[src/rtl/param_counter.sv]
// ---------------------------------------------------------------------------
// param_counter
//   Modulo-(MAX_COUNT+1) up/down counter with count enable, a prescaler,
//   synchronous clear, parallel load (saturating at MAX_COUNT), a registered
//   one-cycle terminal-count pulse on wrap and a sticky wrap flag.
//
// Ports
//   clk   in   system clock, all state updates on the rising edge
//   rs    in   asynchronous active-low reset
//   en    in   count enable (gates prescaler and stepping)
//   up    in   direction, 1 = up, 0 = down, sampled at each step
//   clr   in   synchronous clear (highest priority)
//   load  in   synchronous parallel load
//   d     in   load value, saturated to MAX_COUNT
//   q     out  current count, registered
//   tc    out  one-cycle pulse on the cycle after a wrap step
//   ovf   out  sticky wrap flag, cleared only by clr or rs
// ---------------------------------------------------------------------------
module param_counter #(
    parameter int WIDTH     = 4,
    parameter int MAX_COUNT = 15,
    parameter int PRESCALE  = 1,
    parameter int PS_WIDTH  = 8
) (
    input  logic             clk,
    input  logic             rs,
    input  logic             en,
    input  logic             up,
    input  logic             clr,
    input  logic             load,
    input  logic [WIDTH-1:0] d,
    output logic [WIDTH-1:0] q,
    output logic             tc,
    output logic             ovf
);

    localparam logic [WIDTH-1:0] MAX_Q = WIDTH'(MAX_COUNT);
    localparam logic [WIDTH-1:0] ONE_Q = WIDTH'(1);

    logic             step;
    logic [WIDTH-1:0] q_reg;
    logic             tc_reg;
    logic             ovf_reg;

    logic [WIDTH-1:0] q_up;
    logic [WIDTH-1:0] q_down;
    logic [WIDTH-1:0] q_load;
    logic             wrap;

    // -----------------------------------------------------------------------
    // Prescaler. With PRESCALE == 1 no register exists at all and every
    // enabled cycle is a step. Otherwise the phase counter runs 0..PRESCALE-1
    // on enabled cycles and the step coincides with the terminal phase.
    // clr and load both restart the phase so the next step needs a full
    // PRESCALE enabled cycles.
    // -----------------------------------------------------------------------
    generate
        if (PRESCALE <= 1) begin : g_no_prescale
            assign step = en;
        end else begin : g_prescale
            localparam logic [PS_WIDTH-1:0] PS_LAST = PS_WIDTH'(PRESCALE - 1);
            localparam logic [PS_WIDTH-1:0] PS_ONE  = PS_WIDTH'(1);

            logic [PS_WIDTH-1:0] ps_reg;

            always_ff @(posedge clk or negedge rs) begin
                if (!rs) begin
                    ps_reg <= '0;
                end else if (clr || load) begin
                    ps_reg <= '0;
                end else if (en) begin
                    if (ps_reg == PS_LAST) begin
                        ps_reg <= '0;
                    end else begin
                        ps_reg <= ps_reg + PS_ONE;
                    end
                end
            end

            assign step = en && (ps_reg == PS_LAST);
        end
    endgenerate

    // -----------------------------------------------------------------------
    // Next-value candidates. Wrap is decided on the current count and the
    // direction sampled on this very edge, so a direction flip exactly on a
    // step edge already uses the new direction.
    // -----------------------------------------------------------------------
    always_comb begin
        q_up   = (q_reg == MAX_Q) ? '0 : q_reg + ONE_Q;
        q_down = (q_reg == '0) ? MAX_Q : q_reg - ONE_Q;
        wrap   = up ? (q_reg == MAX_Q) : (q_reg == '0);
        q_load = (d > MAX_Q) ? MAX_Q : d;
    end

    // Priority: clr > load > step > hold. tc is a pulse, so every branch
    // other than a wrapping step drives it low.
    always_ff @(posedge clk or negedge rs) begin
        if (!rs) begin
            q_reg   <= '0;
            tc_reg  <= 1'b0;
            ovf_reg <= 1'b0;
        end else if (clr) begin
            q_reg   <= '0;
            tc_reg  <= 1'b0;
            ovf_reg <= 1'b0;
        end else if (load) begin
            q_reg  <= q_load;
            tc_reg <= 1'b0;
        end else if (step) begin
            q_reg   <= up ? q_up : q_down;
            tc_reg  <= wrap;
            ovf_reg <= ovf_reg | wrap;
        end else begin
            tc_reg <= 1'b0;
        end
    end

    assign q   = q_reg;
    assign tc  = tc_reg;
    assign ovf = ovf_reg;

endmodule

[config.mk]
export PLATFORM = asap7
export DESIGN_NAME = param_counter
export DESIGN_NICKNAME = d
export VERILOG_FILES = /design/src/rtl/param_counter.sv
export SDC_FILE = /design/constraint.sdc
export NUM_CORES = 1
export LEC_CHECK = 0
export BUFFER_PORTS_ARGS = -buffer_cell BUFx3_ASAP7_75t_R
export CAP_MARGIN = 25
export CORE_MARGIN = 1
export CORE_UTILIZATION = 35
export CORNER = TC
export DETAILED_ROUTE_END_ITERATION = 8
export PLACE_DENSITY_LB_ADDON = 0.12
export SETUP_SLACK_MARGIN = 10.0
export SYNTH_ARGS = -nofsm -noshare
export SYNTH_HDL_FRONTEND = slang
export SYNTH_SLANG_ARGS = --single-unit
[constraint.sdc]
# times in ps, capacitances in fF
create_clock -name clk -period 240 [get_ports clk]
set_clock_uncertainty 15 [all_clocks]
set_input_delay 72 -clock clk [delete_from_list [all_inputs] [get_ports clk]]
set_output_delay 72 -clock clk [all_outputs]
set_load 2 [all_outputs]
* Word level (Yosys, flattened, before mapping) *
Cells that the tools add are included.
W data, S select, Z words.

storage, ports and cells
  bits of input ports = 10
  register bits after elaboration = 6

operators by class
  add/subtract/negate cells = 2
  bitwise gates (word level) = 1
  reductions and logical operators = 4
  equal/unequal tests = 2
  mux-type cells = 13

operator list
  cell                   count
  $mux W4                6
  $mux W1                7
  $add A4 B1 Y4 const B  1
  $eq A4 B4 Y1 const B   1
  $logic_not A4 Y1       1
  $sub A4 B1 Y4 const B  1
  $reduce_bool A3 Y1     1
  $ne A2 B2 Y1 const B   1
  $reduce_and A2 Y1      1
  $reduce_bool A2 Y1     1
  $or A1 B1 Y1           1

* Longest topological paths before layout *
Gate-level depths: netlist (run 1).

  depth in word-level cells = 6
  mapped depth = 4
  gate-level depth less buffers = 4

* Worst setup path before layout (run 1) *
No wires, ideal clock.

  path type = reg2reg
  start = register q_reg[0] (netlist: q[0])
  end = register q_reg[1] (netlist: q[1])
  data arrival time = 190.7 ps
  path slack = 14.7 ps
  path buffers = 0
  stages on the path, launching flop included = 5
  library setup time = 19.6 ps
  cells stage by stage = DFFASRHQNx1 > XOR2x2 > AND2x2 > XNOR2x1 > OA211x2

between the ends
  longest elaborated chain between the ends = 6

RTL lines
  element                                line    RTL
  from (decl)                            41      logic [WIDTH-1:0] q_reg;
  from (signal assigned)                 108     q_reg <= q_load;
  from (signal assigned)                 111     q_reg <= up ? q_up : q_down;
  $sub A4 B1 Y4 (tied with other cells)  91      q_down = (q_reg == '0) ? MAX_Q : q_reg - ONE_Q;
  $mux W4 (on tied branches)             91, 90
  $mux W4 *                              111
  $mux W4 *                              110     end else if (step) begin
  $mux W4 *                              107     end else if (load) begin
  $mux W4 *                              103     end else if (clr) begin

Every way passes the cells marked *; elsewhere a longest branch is shown, timed or not. The select of a mux whose other input is x is not followed.
A chain may end at the register's enable or synchronous reset.

* Worst setup path after layout (run 1) *
  start = register q_reg[0] (netlist: q[0])
  end = output port q[0]

RTL lines
  element    line  RTL
  to (decl)  32    output logic [WIDTH-1:0] q,

No word-level cell between the ends.

==> results of run 1 <==
[what timing repair did]
item                                    4_1_cts  5_1_grt
setup buffers                                 5        0
resized for setup                             2        2
pin swaps                                     0        1
endpoints found under the setup margin        4        4
[layout by cell type (no fill, tap or decap), drive strengths merged]
| cell type | instances |
|---|---|
| OR2 | 2 |
| DFFASRHQN | 6 |
| AO221 | 1 |
| OA21 | 2 |
| AO21 | 1 |
| BUF | 24 |
| OA211 | 1 |
| AND4 | 4 |
| XOR2 | 2 |
| AND2 | 4 |
| AO32 | 2 |
| INV | 10 |
| AND3 | 3 |
| XNOR2 | 2 |
| TIEHI | 6 |
| NOR3 | 2 |
| OR3 | 3 |
| NOR2 | 1 |
[critical path, delay by kind of cell, from the launching register on]
kind	cells	cell delay [ps]
buffers and inverters	3	49
DFF	1	60
[power by group]
part           switching [mW]  internal [mW]  total [mW]
registers             0.00153         0.0218      0.0233
clock network         0.00944         0.0126      0.0221
logic                  0.0133         0.0183      0.0316
total                  0.0243         0.0527      0.0770
[logic make-up (layout without fill, tap and decap cells)]
group,after synthesis,after routing,share of synthesized area
other cells,1,6,0.007042
simple gates,19,19,0.3075
flops,6,6,0.3662
xor+xnor,4,4,0.1056
compound gates,7,7,0.1291
buf+inv,10,34,0.08451
[worst min-delay path by stage]
stage	endpoint	slack, ps	cells after the start
after floorplan	ovf	36	0
after global placement	q[0]	51	1
after detailed placement	q[0]	51	1
after CTS	q[0]	12	1
after global routing	q[1]	11	1
final	q[1]	12	1
[layer usage]
metal  share of wire  up-vias
M7                 0        -
M6                 0        0
M5             0.057        0
M4             0.081       10
M3              0.44       31
M2              0.41      262
M1                 -      211
[area by class of cell]
| type | instances | area, sq um | area share |
|---|---|---|---|
| flip-flops and latches | 6 | 2.274 | 0.2385 |
| repair buffers | 21 | 2.012 | 0.2110 |
| clock buffers | 3 | 0.2187 | 0.02294 |
| multi-input cells | 30 | 3.368 | 0.3532 |
| inverters | 10 | 0.5249 | 0.05505 |
| well taps | 30 | 0.8748 | 0.09174 |
| tie cells | 6 | 0.2624 | 0.02752 |
==> key figures, run 1 <==
Floorplanning
  • Die Y: slightly above 6 um
  • FP Rows: 15
  • Die W: 6.212 um
  • Die Area: 38.59 sq um
  • Initial Utilization: 0.3688
  • Top Ports: 16
  • Core region area: around 17 sq um

STA
  • Worst-Margin Slew: 41.22 ps
  • Post-layout min period: 232.7 ps
  • Setup WS post-layout: 7.308 ps
  • Final Hold Viols: 0
  • Unrepaired setup endpoints after global routing: yes
  • Fmax: 4298 MHz
  • Setup_tns: 0 ps
  • Fin Hold WS: 12.32 ps
  • Setup Viol. Count Final: 0
  • Tcrit/Tclk final: 0.9696
  • Slew margin rel.: 0.8712
  • Final slew viol count: 0

Finish
  • Max reg flops: 4
  • Fillers: 104
  • Design area: about 9.5 sq um
  • Layout net count: between 80 and 90
  • Ratio of cells with drive above 1 in the final layout: 0.5658
  • Ant. Diodes: 0
  • Fin cells: 106
  • Fin util: 0.5662
  • Area growth, synth to finish: 53.52%

Yosys
  • Top-count cell post-synth: INVx1
  • Post-Syn Instances: 47
  • Synth Register Bits: 6
  • Area share of the largest cell type after synthesis: 0.3662
  • Top cells by area, synth: DFFASRHQNx1 (37%), AND2x2 (5.6%), NOR3x1 (5.2%), XOR2x2 (5.2%), INVx1 (4.9%)
  • Post-synthesis cell type count: 24
  • Cell taking the most area after synthesis: DFFASRHQNx1
  • Asr flop ratio synth: 1.000
  • Synth warn: 1
  • Sequential fraction of the synthesis area: 0.3662
  • Synth top cells by count: INVx1 (7), DFFASRHQNx1 (6), AND2x2 (4), OR3x1 (3)
  • Primary FF master, synth: DFFASRHQNx1
  • Mean Syn Cell Area: 0.1321 sq um
  • Mapped cell area: 6.211 sq um

Detailed routing
  • TritonRoute pass-1 iters: 2
  • Via count: 514
  • WL M4: around 10 um
  • M2 WL: 50 um
  • WL per Instance: 1.160 um
  • DR WL M3: 54 um
  • Final WL: 123 um
  • Initial DRC count: 7
  • Vias per Instance: around 4.8
  • Drt drc: 0
  • Post-route ant nets: 0

Hold path
  • Tightest Hold Check Type: in2async

Setup path
  • Critical Path Most Common Cell: BUFx6f
  • Worst path slowest cell: DFFASRHQNx1
  • FF-to-FF setup slack: 16 ps
  • CP Data Arrival Time: 146 ps
  • Worst R2R End: ovf
  • CP peak stage delay: 60 ps
  • Setup CP Type: reg2out
  • Required @ worst endpoint: 153 ps
  • Crit-path cells: BUFx6f -> INVx4 -> BUFx6f
  • Critical path origin: q[0]
  • FF-to-FF path depth: 4
  • Reg2reg start: q[1]
  • Critical path fanouts, max: 4
  • Crit path to: q[0]
  • Setup crit start kind: flip-flop
  • Crit end category: output port

Pwr
  • PD cells: 8072 nW/um^2
  • Max VDD drop: 2.037 mV
  • P_leak: between 7 and 8 nW
  • Total power: 0.07697 mW

Clock tree
  • Post-CTS Hold Fix Bufs: 0
  • Skew-Pair Late Insertion Delay: 35 ps
  • CTS tree: built
  • Num CTS Buffers: 3
  • H-tree level count: 1
  • Clock sink total: 6
  • Clock transition at path regs: 12 ps
  • CTS max path bufs: 2
  • Root Buffer: BUFx2

Place
  • Port Buffers: 15
  • Placed cell areas: 8.763 sq um
  • Placement Setup Slack: between 6 and 7 ps
  • Routability cong.: 0.5062
  • Post-Place Cells: 98
  • HPWL Detailed: 99.60 um

Global routing
  • Number of global-route vias before repair: 506
  • M2 Usage GRT: 0.09514
  • Most Crowded Layer GR: M2
  • M4 GRT Util: 0.01288
  • Largest net degree at the start of global routing: 8
  • GRT Total Usage: 0.04487
  • M3 GRT Util: 0.08053
  • Total gr overflow: 0
  • First-pass GRT wire length: around 200 um

Job
  • MaxCap Viol Count: 0

Run status
  • Run status: finished clean
Note: power is estimated with default switching activity, not from simulation.
==> run 2: changes to the inputs <==
--- a/config.mk
+++ b/config.mk
@@ -11,7 +11,7 @@
 export CORE_UTILIZATION = 35
 export CORNER = TC
 export DETAILED_ROUTE_END_ITERATION = 8
-export PLACE_DENSITY_LB_ADDON = 0.12
+export PLACE_DENSITY = 0.64
 export SETUP_SLACK_MARGIN = 10.0
 export SYNTH_ARGS = -nofsm -noshare
 export SYNTH_HDL_FRONTEND = slang
==> run 2 against run 1 <==
Net effect:
- clock power up 11%
- utilization decreased by 1.2 points
- worst setup slack worse by 3.6 ps
- fmax decreased by 1.5%
- global-route usage up 0.34 points
- cell area shrank 2.1%
- sequential power is essentially flat
- die area unchanged
- critical path type unchanged
- largest power group unchanged
==> key figures, run 2 (synthesized netlist as in run 1, its figures left out) <==
Setup path
  • Required @ worst endpoint: 153 ps
  • Setup CP Type: reg2out
  • Critical path fanouts, max: 3
  • CP Data Arrival Time: 149 ps
  • Setup crit start kind: flip-flop
  • Crit end category: output port

Detailed routing
  • Via count: 522
  • Drt drc: 0
  • Post-route ant nets: 0
  • WL per Instance: 1.267 um
  • Vias per Instance: 4.971
  • Initial DRC count: 6
  • TritonRoute pass-1 iters: 2
  • Final WL: 133 um

Pwr
  • Combinational power share: 0.383
  • P_leak: 7.317 nW
  • Switching Fraction: 0.3391
  • PD cells: 8352 nW/um^2
  • Sequential fraction of design power: 0.302
  • Max VDD drop: 2.343 mV
  • NetSw: 0.02642 mW
  • Clock power share: 0.315
  • Pint: 0.05150 mW

Clock tree
  • Clock transition at path regs: between 10 and 15 ps
  • H-tree level count: 1
  • Root Buffer: BUFx2
  • CTS max path bufs: 2
  • Clock sink total: 6
  • Num CTS Buffers: 3
  • Skew-Pair Late Insertion Delay: about 37 ps
  • Post-CTS Hold Fix Bufs: 0
  • CTS tree: built

Job
  • MaxCap Viol Count: 0

Finish
  • Commonest non-fill, non-tap cell in the layout: BUFx3
  • Ant. Diodes: 0
  • Ratio of cells with drive above 1 in the final layout: 0.5600
  • Design area: 9.331 sq um
  • Layout net count: 87
  • Area growth, synth to finish: 50.24%
  • Max reg flops: 4
  • Most frequent cells in the layout: BUFx3 (19), INVx1 (7), DFFASRHQNx1 (6), TIEHIx1 (6), AND2x2 (4)

Floorplanning
  • Top Ports: 16
  • Core region area: ~17 sq um
  • Die W: 6.212 um
  • Die Area: 38.59 sq um
  • FP Rows: 15
  • Initial Utilization: 0.3688
  • Die Y: roughly 6.2 um

Run status
  • Run status: finished clean

Place
  • Port Buffers: 15
  • Placed cell areas: 8.617 sq um
  • HPWL Detailed: 103.3 um
  • Routability cong.: 0.4611

STA
  • Unrepaired setup endpoints after global routing: yes
  • Final Hold Viols: 0
  • Final slew viol count: 0
  • Post-layout min period: 236.3 ps
  • Fmax: 4232 MHz
  • Slew margin rel.: 0.8278
  • Setup_tns: 0 ps
  • Setup Viol. Count Final: 0
  • Worst-Margin Slew: 55.11 ps
  • Tcrit/Tclk final: 0.9846

Global routing
  • Number of global-route vias before repair: 509
  • Largest net degree at the start of global routing: 8
  • GRT Total Usage: 0.04829
  • First-pass GRT wire length: 216 um
  • Total gr overflow: 0

Hold path
  • Tightest Hold Check Type: in2async
[run 2: area by class of cell]
cell class	count	area [sq um]
clock buffer	3	0.2187
timing repair buffer	20	1.808
tie	6	0.2624
fill	102	7.509
inverter	10	0.5249
tap	30	0.8748
multi-input combinational	30	3.368
sequential	6	2.274
[run 2: worst paths after layout]
path / end / slack, ps / from / cells after the start
worst max-delay path: q[0] / 4 / q[0] / 2
worst min-delay path: ovf / 10 / rs / 1
worst min register to register: ovf / 58 / ovf / 2
worst max register to register: ovf / 12 / q[0] / 4
min in group clk: q[2] / 45 / d[2] / 2
max in group asynchronous: tc / 185 / rs / 1
[run 2: power by group through the flow]
stage	registers, mW	clock network, mW	logic, mW
4_1_cts	0.0236	0.0244	0.0288
2_1_floorplan	0.0248	0	0.0159
6_report	0.0236	0.0245	0.0298
3_3_place_gp	0.0252	0	0.0250
3_5_place_dp	0.0253	0	0.0250
5_1_grt	0.0237	0.0256	0.0312
[run 2: worst max-delay path, stage by stage, from the launching register on]
cell         delay [ps]
DFFASRHQNx1          77
INVx4                16
BUFx6f               19
[run 2: stage by stage]
step                      hold WS [ps]  total power [mW]  utilization  instances  setup WS [ps]
final                            10.31           0.07793       0.5541        105          3.690
after global routing             9.830           0.08049       0.5541        105         0.9114
after CTS                        10.61           0.07676       0.5455        104          4.446
after detailed placement         51.97           0.05031       0.5117         97          6.609
after global placement           51.88           0.05025       0.5117         97          7.077
after floorplan                  35.84           0.04067            -         52          14.71
[run 2: what timing repair did]
item	in CTS	in global routing
setup buffers	4	1
pin swaps	0	2
endpoints found under the setup margin	5	3
gates resized for setup	0	2
[run 2: layer usage]
| layer | wire, um | share of wire | GRT usage |
|---|---|---|---|
| M7 | 0 | 0 | 0 |
| M6 | 0 | 0 | 0 |
| M5 | 8 | 0.060 | 0.02401 |
| M4 | 12 | 0.090 | 0.02459 |
| M3 | 58 | 0.44 | 0.08230 |
| M2 | 54 | 0.41 | 0.1083 |
